File: config.mk
export PLATFORM = ihp-sg13g2
export DESIGN_NAME = nus_sample_packer
export DESIGN_NICKNAME = d
export VERILOG_FILES = /design/src/rtl/nus_pkg.sv /design/src/rtl/nus_lane_compactor.sv /design/src/rtl/nus_sample_packer.sv
export SDC_FILE = /design/constraint.sdc
export NUM_CORES = 1
export LEC_CHECK = 0
export BUFFER_PORTS_ARGS = -buffer_cell sg13g2_buf_2
export CORE_ASPECT_RATIO = 2
export CORE_UTILIZATION = 60
export CTS_CLUSTER_DIAMETER = 200
export DETAILED_ROUTE_END_ITERATION = 8
export PLACE_DENSITY = 0.83
export SYNTH_ARGS = -nofsm -noshare
export SYNTH_HDL_FRONTEND = slang
export SYNTH_SLANG_ARGS = --single-unit
File: constraint.sdc
create_clock -name clk_in -period 3.8 [get_ports clk_in]
set_input_delay 0.76 -clock clk_in [delete_from_list [all_inputs] [get_ports clk_in]]
set_output_delay 0.76 -clock clk_in [all_outputs]
set_load 0.03 [all_outputs]
File: src/rtl/nus_pkg.sv
// Shared definitions for the sample packer: lump geometry, time-code type and nsamp decode.
package nus_pkg;

  localparam int unsigned NSAMP_W = 3;
  localparam int unsigned LANES   = 8;
  localparam int unsigned LUMP_W  = 75;

  typedef logic [8:0] tcode_t;

  // nsamp of zero encodes a full group of eight samples.
  function automatic logic [3:0] nsamp_decode(logic [NSAMP_W-1:0] nsamp);
    return (nsamp == '0) ? 4'd8 : {1'b0, nsamp};
  endfunction

endpackage

File: src/rtl/nus_lane_compactor.sv
// Combinational next-buffer: drop popped entries off the front, append n new samples at base.
module nus_lane_compactor
  import nus_pkg::*;
#(
  parameter int unsigned word_size = 9,
  parameter int unsigned buf_depth = 16
) (
  input  logic [buf_depth*word_size-1:0] buf_cur,
  input  logic [3:0]                     popped,
  input  logic [4:0]                     base,
  input  logic [3:0]                     n,
  input  logic                           wr,
  input  logic [LANES*word_size-1:0]     samples,
  output logic [buf_depth*word_size-1:0] buf_nxt
);

  always_comb begin
    logic [4:0] src;
    logic [4:0] rel;
    buf_nxt = '0;
    src     = '0;
    rel     = '0;
    for (int i = 0; i < int'(buf_depth); i++) begin
      src = 5'(i) + {1'b0, popped};
      rel = 5'(i) - base;
      if (5'(i) < base) begin
        if (src < 5'(buf_depth)) begin
          buf_nxt[i*word_size +: word_size] = buf_cur[src*word_size +: word_size];
        end
      end else if (wr && (rel < {1'b0, n})) begin
        buf_nxt[i*word_size +: word_size] = samples[rel[2:0]*word_size +: word_size];
      end
      // Entries past the new fill level are left zero so stale codes never linger.
    end
  end

endmodule

File: src/rtl/nus_sample_packer.sv
// Packs variable-length time-code groups into fixed 8-sample words on a valid/ready stream.
module nus_sample_packer
  import nus_pkg::*;
#(
  parameter int unsigned word_size = 9,
  parameter int unsigned buf_depth = 16,
  parameter int unsigned drop_w    = 8
) (
  input  logic                         clk_in,
  input  logic                         resetb,
  input  logic                         in_en,
  input  logic [LUMP_W-1:0]            in_word,
  input  logic                         flush,
  output logic                         out_valid,
  input  logic                         out_ready,
  output logic [LANES*word_size-1:0]   out_data,
  output logic [3:0]                   out_cnt,
  output logic [7:0]                   out_seq,
  output logic                         overflow,
  output logic [drop_w-1:0]            drop_cnt
);

  logic [buf_depth*word_size-1:0] buf_q, buf_d;
  logic [4:0]                     count_q, count_d;
  logic                           flush_pend_q, flush_pend_d;
  logic [7:0]                     seq_q, seq_d;
  logic                           overflow_q, overflow_d;
  logic [drop_w-1:0]              drop_q, drop_d;

  logic [3:0] n, popped;
  logic [4:0] base, space;
  logic       pop, push, drop;

  assign n = nsamp_decode(in_word[NSAMP_W-1:0]);

  always_comb begin
    out_cnt   = (count_q >= 5'd8) ? 4'd8 : count_q[3:0];
    out_valid = (count_q >= 5'd8) | (flush_pend_q & (count_q != 5'd0));
    out_data  = '0;
    for (int k = 0; k < int'(LANES); k++) begin
      if (4'(k) < out_cnt) begin
        out_data[k*word_size +: word_size] = buf_q[k*word_size +: word_size];
      end
    end
  end

  // Pop is resolved first so a full buffer being drained can still accept a group.
  always_comb begin
    pop     = out_valid & out_ready;
    popped  = pop ? out_cnt : 4'd0;
    base    = count_q - {1'b0, popped};
    space   = 5'(buf_depth) - base;
    push    = in_en & ({1'b0, n} <= space);
    drop    = in_en & ~push;
    count_d = base + (push ? {1'b0, n} : 5'd0);

    flush_pend_d = (flush_pend_q & ~pop) | flush;
    seq_d        = pop ? seq_q + 8'd1 : seq_q;
    overflow_d   = overflow_q | drop;
    drop_d       = (drop && (drop_q != '1)) ? drop_q + 1'b1 : drop_q;
  end

  nus_lane_compactor #(
    .word_size (word_size),
    .buf_depth (buf_depth)
  ) u_compactor (
    .buf_cur (buf_q),
    .popped  (popped),
    .base    (base),
    .n       (n),
    .wr      (push),
    .samples (in_word[LUMP_W-1:NSAMP_W]),
    .buf_nxt (buf_d)
  );

  always_ff @(posedge clk_in or negedge resetb) begin
    if (!resetb) begin
      buf_q        <= '0;
      count_q      <= '0;
      flush_pend_q <= 1'b0;
      seq_q        <= '0;
      overflow_q   <= 1'b0;
      drop_q       <= '0;
    end else begin
      buf_q        <= buf_d;
      count_q      <= count_d;
      flush_pend_q <= flush_pend_d;
      seq_q        <= seq_d;
      overflow_q   <= overflow_d;
      drop_q       <= drop_d;
    end
  end

  assign out_seq  = seq_q;
  assign overflow = overflow_q;
  assign drop_cnt = drop_q;

endmodule

==> results of run 1 <==
==> layer usage <==
layer   wire length [um]  up-vias
Metal5               456        -
Metal3             34300     2131
Metal2             38200     8631
Metal1                 -     7963
Metal4             25800      117
==> worst max-delay path by stage <==
stage                             endpoint  slack, ps                 start
floorplan              buf_q[44]$_DFF_PN0_       1720             out_ready
global placement       buf_q[63]$_DFF_PN0_        870             out_ready
detailed placement     buf_q[42]$_DFF_PN0_        800             out_ready
CTS                           out_data[49]       1100  count_q[2]$_DFF_PN0_
global route        buf_q[127]$_DFFE_PN0P_        890  count_q[1]$_DFF_PN0_
finish                 buf_q[81]$_DFF_PN0_        970             out_ready
==> layout make-up <==
type | instances | area [um^2] | area share [%]
inverter | 59 | 339 | 1.06
clock inverter | 7 | 38.1 | 0.119
sequential | 167 | 8180 | 25.5
clock buffer | 49 | 2220 | 6.93
multi-input combinational | 1583 | 17800 | 55.4
timing repair buffer | 441 | 3520 | 11.0
==> per-stage QoR <==
step	worst slack [ps]	hold WS [ps]	instance area, um^2	utilization (%)
after floorplan	1720	260	29000	-
after global placement	873	271	29800	62.8
after detailed placement	800	271	29800	62.8
after CTS	1100	280	32100	67.5
after global routing	886	292	32100	67.5
final	969	278	32100	67.5
==> Yosys cell counts, types with 2 or more instances <==
| master | n | area share (%) |
|---|---|---|
| nand2_1 | 268 | 6.7 |
| o21ai_1 | 241 | 7.5 |
| mux2_1 | 200 | 13 |
| dfrbpq_1 | 167 | 28 |
| a21oi_1 | 162 | 5.1 |
| a22oi_1 | 115 | 4.3 |
| buf_1 | 115 | 2.9 |
| and2_1 | 89 | 2.8 |
| buf_2 | 87 | 2.7 |
| nor2_1 | 87 | 2.2 |
| a221oi_1 | 60 | 3.0 |
| inv_1 | 55 | 1.0 |
| a21o_1 | 54 | 2.4 |
| nor2b_1 | 52 | 1.6 |
| nand2b_1 | 47 | 1.5 |
| buf_4 | 45 | 2.3 |
| mux4_1 | 40 | 5.3 |
| or2_1 | 36 | 1.1 |
| nand3_1 | 32 | 1.0 |
| nand4_1 | 24 | 0.90 |
| xnor2_1 | 23 | 1.2 |
| nor3_1 | 17 | 0.53 |
| buf_8 | 14 | 1.1 |
| nor3_2 | 6 | 0.34 |
| or3_1 | 6 | 0.26 |
| and3_1 | 4 | 0.18 |
| nor4_1 | 4 | 0.15 |
| xor2_1 | 4 | 0.20 |
| inv_2 | 3 | 0.075 |
| nand3b_1 | 3 | 0.13 |
| buf_16 | 2 | 0.31 |
| nor2_2 | 2 | 0.075 |
| or4_1 | 2 | 0.10 |
==> cells by family (layout without fill, tap and decap cells) <==
kind of cell              after synthesis  in the layout  synth area share, %
DFF                                   167            167                 28.2
muxes                                 240            240                 17.8
buffers and inverters                 322            556                 10.5
AOI/OAI and AO/OA                     634            634                 22.4
and+or+nand+nor                       682            682                 19.7
xor gates and xnor gates               27             27                 1.35
==> state kept, by name (all words and copies together) (netlist names) <==
signal        flops
drop_cnt          8
overflow          1
flush_pend_q      1
buf_q           144
count_q           5
out_seq           8
==> critical path: cells and delay by family <==
kind                   cells  cell delay, ps
AO/OA/AOI/OAI              3             480
buffers and inverters      4             740
AND/OR/NAND/NOR            4            1030
==> power groups by stage <==
| stage | Combinational [mW] | Clock, mW | Sequential, mW |
|---|---|---|---|
| after floorplan | 5.27 | 0 | 3.50 |
| after CTS | 7.25 | 2.58 | 3.80 |
| after global routing | 7.89 | 2.66 | 3.86 |
| after global placement | 7.06 | 0 | 3.80 |
| final | 7.55 | 2.60 | 3.84 |
| after detailed placement | 7.18 | 0 | 3.81 |
==> run metrics, run 1 <==
max_slew headroom 72.5%; Layout Nets approximately 2400; WL final 98700 um; Synth Warn # 1; clk buf depth 3; syn_area_per_cell 14.0 um^2; sequential share of the synthesized area around 28%; Crit path top cell by count buf_1; max-fanout violation count 1; Post-Place Cells between 2000 and 2500; outcome complete, but fails checks; initial core utilization 61.0%; P_sw 6.12 mW; FILL cells roughly 2300; cts hold-fix bufs 0; Worst Tran Pin Value approximately 700 ps; Seq cells post-synth 167; CP startpoint kind primary input; Tot Pwr approximately 14 mW; Finished Layout Cells between 2000 and 2500; row count 81; RSZ-0062 raised after global routing no; Sw Ratio 43.8%; reg2reg path depth 13; clock root buffer master buf_16; GR Util Metal3 23.3%; HP Class reg2reg; crit path max-delay cell type nor3_1; Tcrit/Tclk final 74.5%; CTS Sinks 167; Peak VDD IR 0.00777 V; crit path kind in2reg; maxcap violations 0; # IOs around 170; Final Critical Period 2830 ps; ANT nets after route 0; busiest grt layer Metal2; Clock Latency Late Sink 300 ps; Inserted Diodes 0; violated checks max-fanout violations; endpoint type of the worst setup path register; Area Overhead vs Synth 10.7%; GRT Overall Usage 19.5%; Pleak 1170 nW; depth of the CTS H-tree 5; largest net degree at the start of global routing 17; Die Area 0.0658 mm^2; Placer Congestion around 0.71; Comb power frac 54.0%; first-pass GRT wire length 140000 um; Hold Path Depth 1; Worst EP arrival approximately 3000 ps; die height between 300 and 400 um; hold path startpoint out_seq[7]$_DFFE_PN0P_; Max FO, Critical Path 8; share of layout cells above drive strength 1 10.5%; tapcell count 0; part of the power in the clock network between 10% and 20%; WL per Instance 42.8 um; Fmax 0.353 GHz; commonest non-fill, non-tap cell in the layout nand2_1; Reg-to-Reg Start count_q[1]$_DFF_PN0_; largest stage delay on the critical path 490 ps; vias in the first global route 17200; grt total ovfl 0; Post-Syn Area 0.0290 mm^2; # resized after CTS 0; Synth Instances ~2100; commonest non-fill, non-tap cells in the layout nand2_1 (268), buf_1 (263), o21ai_1 (241); final setup fails 0; share of power burned in registers 27.4%; core area about 0.047 mm^2; R2R setup slack ~1000 ps; Reg clk slew, reported paths 20 ps; setup TNS 0 ps; Pins Over Slew Limit 0; critical path required time a little under 4000 ps; internal power 7.86 mW; critical path cell sequence buf_2, and2_1, buf_1, nand2_1, buf_1, nor3_1, buf_1, a221oi_1, o21ai_1, nor2b_1, a21o_1; Final Hold Fails 0; initial antenna violation count 0; Vias/cell 8.17; Die X 190 um; 1st-pass router iterations 5; Metal2 Use GR 45.1%; power density over cell area 436 mW/mm^2; hold path endpoint out_seq[7]$_DFFE_PN0P_; syn_nets 2152; Worst Clk Skew 11.2 ps; Main synth FF type dfrbpq_1; CTS Buf Count roughly 50; dpl hpwl 81700 um; Post-CTS Setup Repair Bufs 0; Yosys cell types 39; initial drt markers 2768; DRC 0; r2r endpoint buf_q[136]$_DFFE_PN0P_; CTS tree done; DR vias 18800; PortBufs around 170; Metal4 GRT Util 13.0%
(Power assumes the default switching activity.)
==> inputs of run 2 (changes only) <==
--- a/config.mk
+++ b/config.mk
@@ -5,12 +5,13 @@
 export SDC_FILE = /design/constraint.sdc
 export NUM_CORES = 1
 export LEC_CHECK = 0
+export ABC_AREA = 1
 export BUFFER_PORTS_ARGS = -buffer_cell sg13g2_buf_2
 export CORE_ASPECT_RATIO = 2
-export CORE_UTILIZATION = 60
+export CORE_UTILIZATION = 55
 export CTS_CLUSTER_DIAMETER = 200
 export DETAILED_ROUTE_END_ITERATION = 8
-export PLACE_DENSITY = 0.83
+export PLACE_DENSITY = 0.81
 export SYNTH_ARGS = -nofsm -noshare
 export SYNTH_HDL_FRONTEND = slang
 export SYNTH_SLANG_ARGS = --single-unit
==> constraint.sdc (replaced) <==
create_clock -name clk_in -period 2.3 [get_ports clk_in]
set_input_delay 0.46 -clock clk_in [delete_from_list [all_inputs] [get_ports clk_in]]
set_output_delay 0.46 -clock clk_in [all_outputs]
set_load 0.03 [all_outputs]
==> run 2 against run 1 <==
  * The run ends with max-fanout violations, negative setup slack unresolved
  * Non-clock buffer count rose by 337
  * Synthesized area decreased by 8.9%
  * Register-to-register slack got worse by 1100 ps
  * Cell count grew 32%
  * Worst hold slack got worse by 0.55 ps
  * Clock power rose by 64%
  * Combinational power increased by 100%
  * Clock skew grew 9.2 ps
  * Critical path depth up 9
  * Design area up 7.5%
  * Count of clock-buffer cells in the layout stayed put
  * Largest power group unchanged
  * Highest routed layer unchanged
==> run metrics, run 2 <==
outcome complete, but fails checks; violated checks max-fanout violations, negative setup slack; largest net degree at the start of global routing 17; Reg clk slew, reported paths 20 ps; max_slew headroom 85.3%; WL per Instance 32.6 um; commonest non-fill, non-tap cell in the layout nand2_1; tapcell count 0; final instance area 0.0345 mm^2; 1st-pass router iterations 8; final setup fails 19; Area Overhead vs Synth 30.5%; Peak VDD IR 0.0249 V; Vias/cell 6.84; CTS tree done; setup TNS -575 ps; Yosys cell types 31; most frequent cell after synthesis nand2_1; Tcrit/Tclk final 103%; share of power burned in registers 22.2%; DR WL Metal3 31600 um; Final Hold Fails 0; maxcap violations 0; dpl hpwl about 80000 um; syn_nets about 2500; Die X approximately 190 um; pre-CTS setup slack -140 ps; Synth area leader dfrbpq_1; WL final between 90000 and 100000 um; Synth Warn # 1; depth of the CTS H-tree 5; Yosys top cell area share 31.0%; Fmax 0.424 GHz; die height 345 um; ranking of synthesized cells by area dfrbpq_1 (31%), nand2_1 (16%), o21ai_1 (14%); Fin Hold WS 277 ps; clk buf depth 3; PortBufs between 150 and 200; Placer Congestion 0.760; CTS Buf Count 49; Post-Place Cells 2941; Cell Area, Placed 0.0312 mm^2; power density over cell area around 730 mW/mm^2; top post-synthesis cells by count nand2_1 (573), o21ai_1 (401), inv_1 (282), nor2_1 (252), a21oi_1 (179); RSZ-0062 raised after global routing yes; CTS Sinks 167; max reg flops 144; initial drt markers 2603; Main synth FF type dfrbpq_1; Worst Clk Skew 20.4 ps; Layout Nets 3123; Core Util, Final 72.8%; Die Area around 0.066 mm^2; DRC 0; fin worst setup slack -60.0 ps; syn_area_per_cell 11.0 um^2; part of the power in the clock network 17.0%; vias in the first global route 18100; Tot Pwr 25.1 mW; critical path required time 2470 ps; first-pass GRT wire length 137000 um; Comb power frac 60.8%; core area roughly 0.047 mm^2; Seq cells post-synth between 150 and 200; Pleak 1060 nW; GRT Overall Usage between 10% and 20%; sequential share of the synthesized area between 30% and 40%; DR vias 20900; Pins Over Slew Limit 0; endpoint type of the worst setup path register; Metal2 wire length 39500 um; commonest non-fill, non-tap cells in the layout nand2_1 (533), buf_1 (430), o21ai_1 (401); wire length on Metal4 27600 um; row count a little over 80; Worst EP arrival 2530 ps; Max FO, Critical Path 8; CP startpoint kind register; Most flops, register buf_q; Worst Tran Pin Value 369 ps; initial antenna violation count 0; Final Critical Period 2360 ps; grt total ovfl 0; Clock Latency Late Sink roughly 310 ps; Sw Ratio 45.8%; HP Class reg2reg; max-fanout violation count 1; initial core utilization 55.8%; clock root buffer master buf_16; Synth Instances 2391; # IOs 174; ANT nets after route 0; Finished Layout Cells about 3000; internal power 13.6 mW; Post-Syn Area around 0.026 mm^2; P_sw 11.5 mW; R2R setup slack -60 ps; Inserted Diodes 0; crit path kind reg2reg; share of layout cells above drive strength 1 between 10% and 20%
-- run 2: changes by cell type in the layout (fill, tap and decap cells not counted), moves of 36 or more --
cell      change
nand2_1     +265
buf_2        +95
nor2_1      +154
nand2_2      +48
mux2_1      -185
a221oi_1     -45
o21ai_1     +160
buf_4        +41
buf_1       +167
or2_1        -36
a22oi_1      -73
mux4_1       -40
and2_1       -66
inv_1       +219
-- run 2: path summary, 6_finish.rpt --
path                                        start                endpoint  depth (start not counted)
max                          count_q[3]$_DFF_PN0_     buf_q[51]$_DFF_PN0_                         20
min                        out_seq[7]$_DFFE_PN0P_  out_seq[7]$_DFFE_PN0P_                          1
max reg2reg                  count_q[3]$_DFF_PN0_     buf_q[51]$_DFF_PN0_                         20
min reg2reg                out_seq[7]$_DFFE_PN0P_  out_seq[7]$_DFFE_PN0P_                          1
max in group asynchronous                  resetb     buf_q[58]$_DFF_PN0_                          4
min in group asynchronous                  resetb  buf_q[109]$_DFFE_PN0P_                          1
-- run 2: repair_timing --
item,in CTS,in global routing
hold buffers,0,0
setup endpoints to repair,91,155
pin swaps,8,36
resized for setup,19,130
gates cloned,0,0
setup buffers,8,45
-- run 2: area by class of cell --
cell class / count / area (um^2)
clock buffers: 49 / 2220
fillers: 2267 / 12900
repair buffers: 778 / 6990
clock inverters: 7 / 38.1
multi-input cells: 1756 / 15400
flip-flops and latches: 167 / 8180
inverters: 291 / 1620
-- run 2: cell families after synthesis --
kind of cell	count (synthesis)	share of synthesized area (%)
DFF	167	31.0
and+or+nand+nor	1047	30.7
buffers and inverters	468	11.9
xor gates and xnor gates	23	1.26
muxes	15	1.03
AOI/OAI and AO/OA	671	24.1
-- run 2: power by group through the flow --
stage | registers [mW] | clock network [mW] | logic, mW
finish | 5.57 | 4.27 | 15.3
global route | 5.61 | 4.39 | 16.1
CTS | 5.55 | 4.25 | 14.0
detailed placement | 5.57 | 0 | 13.8
global placement | 5.55 | 0 | 13.5
floorplan | 5.48 | 0 | 7.38
-- run 2: worst max-delay path, stage by stage (launching register included) --
cell and delay (ps):
dfrbpq_2 180, nor2_2 150, nand4_1 170, nand3_1 140, nor2b_2 60, nor2_2 160
inv_4 50, nand2_2 50, buf_2 90, nand2_2 60, nand2_1 80, nand2_1 80
nor2b_1 80, nand2_2 80, nand2_2 50, nand2_2 90, buf_1 110, nor4_2 150
buf_4 160, buf_1 80, a21o_1 140
-- run 2: per-layer routing --
metal   share of wire [%]  vias to the layer above  track usage [%]
Metal1                  -                     9106                -
Metal2                 40                     9358             46.1
Metal3                 32                     2205             21.5
Metal4                 28                      189             14.7
Metal5               0.72                        -                0
==> inputs of run 3 (changes only) <==
--- a/config.mk
+++ b/config.mk
@@ -10,8 +10,10 @@
 export CORE_ASPECT_RATIO = 2
 export CORE_UTILIZATION = 55
 export CTS_CLUSTER_DIAMETER = 200
+export CTS_CLUSTER_SIZE = 4
 export DETAILED_ROUTE_END_ITERATION = 8
-export PLACE_DENSITY = 0.81
+export PLACE_DENSITY = 0.85
+export SKIP_LAST_GASP = 1
 export SYNTH_ARGS = -nofsm -noshare
 export SYNTH_HDL_FRONTEND = slang
 export SYNTH_SLANG_ARGS = --single-unit
==> run 3 against run 2 <==
  * Critical endpoint is now buf_q[61]$_DFF_PN0_
  * Die area unchanged
  * Power up 0.47%
  * The run still ends with max-fanout violations, negative setup slack unresolved
  * Largest power group unchanged
  * Design area fell by 0.56%
==> run metrics, run 3 (synthesis gave the netlist of run 2 again) <==
Peak VDD IR 0.0181 V; Die X around 190 um; Vias/cell 7.22; clk buf depth 3; Tcrit/Tclk final 113%; cts hold-fix bufs 0; Layout Nets between 3000 and 4000; # IOs 174; WL final 107000 um; commonest non-fill, non-tap cell in the layout nand2_1; outcome complete, but fails checks; fin worst setup slack -296 ps; grt total ovfl 0; ANT nets after route 0; final instance area 0.0343 mm^2; largest stage delay on the critical path 230 ps; Crit path top cell by count buf_1; CP Launch Point count_q[3]$_DFF_PN0_; part of the power in the clock network 17.3%; Pins Over Slew Limit 0; initial antenna violation count 0; Die Area 0.0655 mm^2; crit path max-delay cell type nand4_1; Placer Congestion 0.725; share of layout cells above drive strength 1 16.3%; CP startpoint kind register; power density over cell area 736 mW/mm^2; setup TNS -20740 ps; CTS tree done; CP Buf/Inv Count 7; Pleak 1090 nW; core area roughly 0.047 mm^2; violated checks max-fanout violations, negative setup slack; HP Class reg2reg; vias in the first global route 18700; Final Critical Period ~2600 ps; WL per Instance around 35 um; Area Overhead vs Synth 29.7%; final setup fails approximately 150; crit path kind reg2reg; pre-CTS setup slack -141 ps; Reg-to-Reg Start count_q[3]$_DFF_PN0_; Most flops, register buf_q; Final Hold Fails 0; first-pass GRT wire length 142000 um; largest net degree at the start of global routing 17; CTS Sinks 167; internal power 13.4 mW; Worst Clk Skew about 19 ps; maxcap violations 0; DRC 0; endpoint type of the worst setup path register; Fmax 0.385 GHz; Reg clk slew, reported paths around 20 ps; Fin Hold WS 277 ps; PortBufs 173; RSZ-0062 raised after global routing yes; Post-Place Cells 2937; DR vias 21900; share of power burned in registers 22.1%; Worst EP arrival 2760 ps; clock root buffer master buf_16; Cell Area, Placed 0.0310 mm^2; initial core utilization 55.8%; GRT Overall Usage 20.0%; critical path required time 2470 ps; Worst Tran Pin Value between 400 and 500 ps; Largest delay share family, worst path simple AND/OR/NAND/NOR gates; CTS Buf Count just under 50; dpl hpwl 81500 um; Inserted Diodes 0; commonest non-fill, non-tap cells in the layout nand2_1 (542), buf_1 (422), o21ai_1 (401); Sw Ratio 47.0%; Clock Latency Late Sink 310 ps; tapcell count 0; Core Util, Final 72.4%; initial drt markers 3162; Finished Layout Cells 3040; max reg flops ~140; hold path startpoint overflow$_DFF_PN0_; max_slew headroom 83.6%; Max FO, Critical Path 6; depth of the CTS H-tree 5; row count a little over 80; Comb power frac 60.6%; max-fanout violation count 1; Tot Pwr 25.2 mW; critical path cell sequence nor2_2, nand4_1, nand3_1, buf_1, a21oi_1, inv_2, buf_1, nor2_1, nor2_1, buf_1, inv_1, a21oi_2, nand2_2, buf_8, o21ai_1, buf_2; P_sw 11.8 mW; die height between 300 and 400 um; 1st-pass router iterations 6
==> run 3: final cells by class <==
cell class / instances / area (um^2)
repair buffers: 770 / 6850
clock buffers: 49 / 2220
inverters: 291 / 1630
multi-input cells: 1756 / 15300
fillers: 2167 / 13100
flip-flops and latches: 167 / 8180
clock inverters: 7 / 38.1
==> run 3: worst paths after layout <==
| kind | slack [ps] | cells past startpoint | end |
|---|---|---|---|
| min in group asynchronous | 620 | 2 | buf_q[143]$_DFFE_PN0P_ |
| worst max register to register | -300 | 16 | buf_q[61]$_DFF_PN0_ |
| worst max-delay path | -300 | 16 | buf_q[61]$_DFF_PN0_ |
| worst min register to register | 280 | 1 | overflow$_DFF_PN0_ |
| worst min-delay path | 280 | 1 | overflow$_DFF_PN0_ |
| max in group asynchronous | 1040 | 4 | buf_q[43]$_DFF_PN0_ |
==> run 3: per-layer routing <==
layer | track usage [%] | wire length [um]
Metal2 | 47.3 | 39200
Metal4 | 15.4 | 32500
Metal3 | 21.9 | 33500
Metal5 | 0 | 1350
==> run 3: power groups by stage <==
| stage | logic (mW) | clock network (mW) | registers [mW] |
|---|---|---|---|
| 2_1_floorplan | 7.38 | 0 | 5.48 |
| 5_1_grt | 16.0 | 4.43 | 5.60 |
| 3_5_place_dp | 13.3 | 0 | 5.55 |
| 4_1_cts | 13.7 | 4.28 | 5.53 |
| 6_report | 15.3 | 4.35 | 5.57 |
| 3_3_place_gp | 13.0 | 0 | 5.53 |
==> run 3: repair_timing <==
action                     4_1_cts  5_1_grt
cloned                           0        0
hold endpoints to repair         0        0
setup buffers                   15       33
setup endpoints to repair       96      158
gates resized for setup         13      151
pin swaps                       10       44
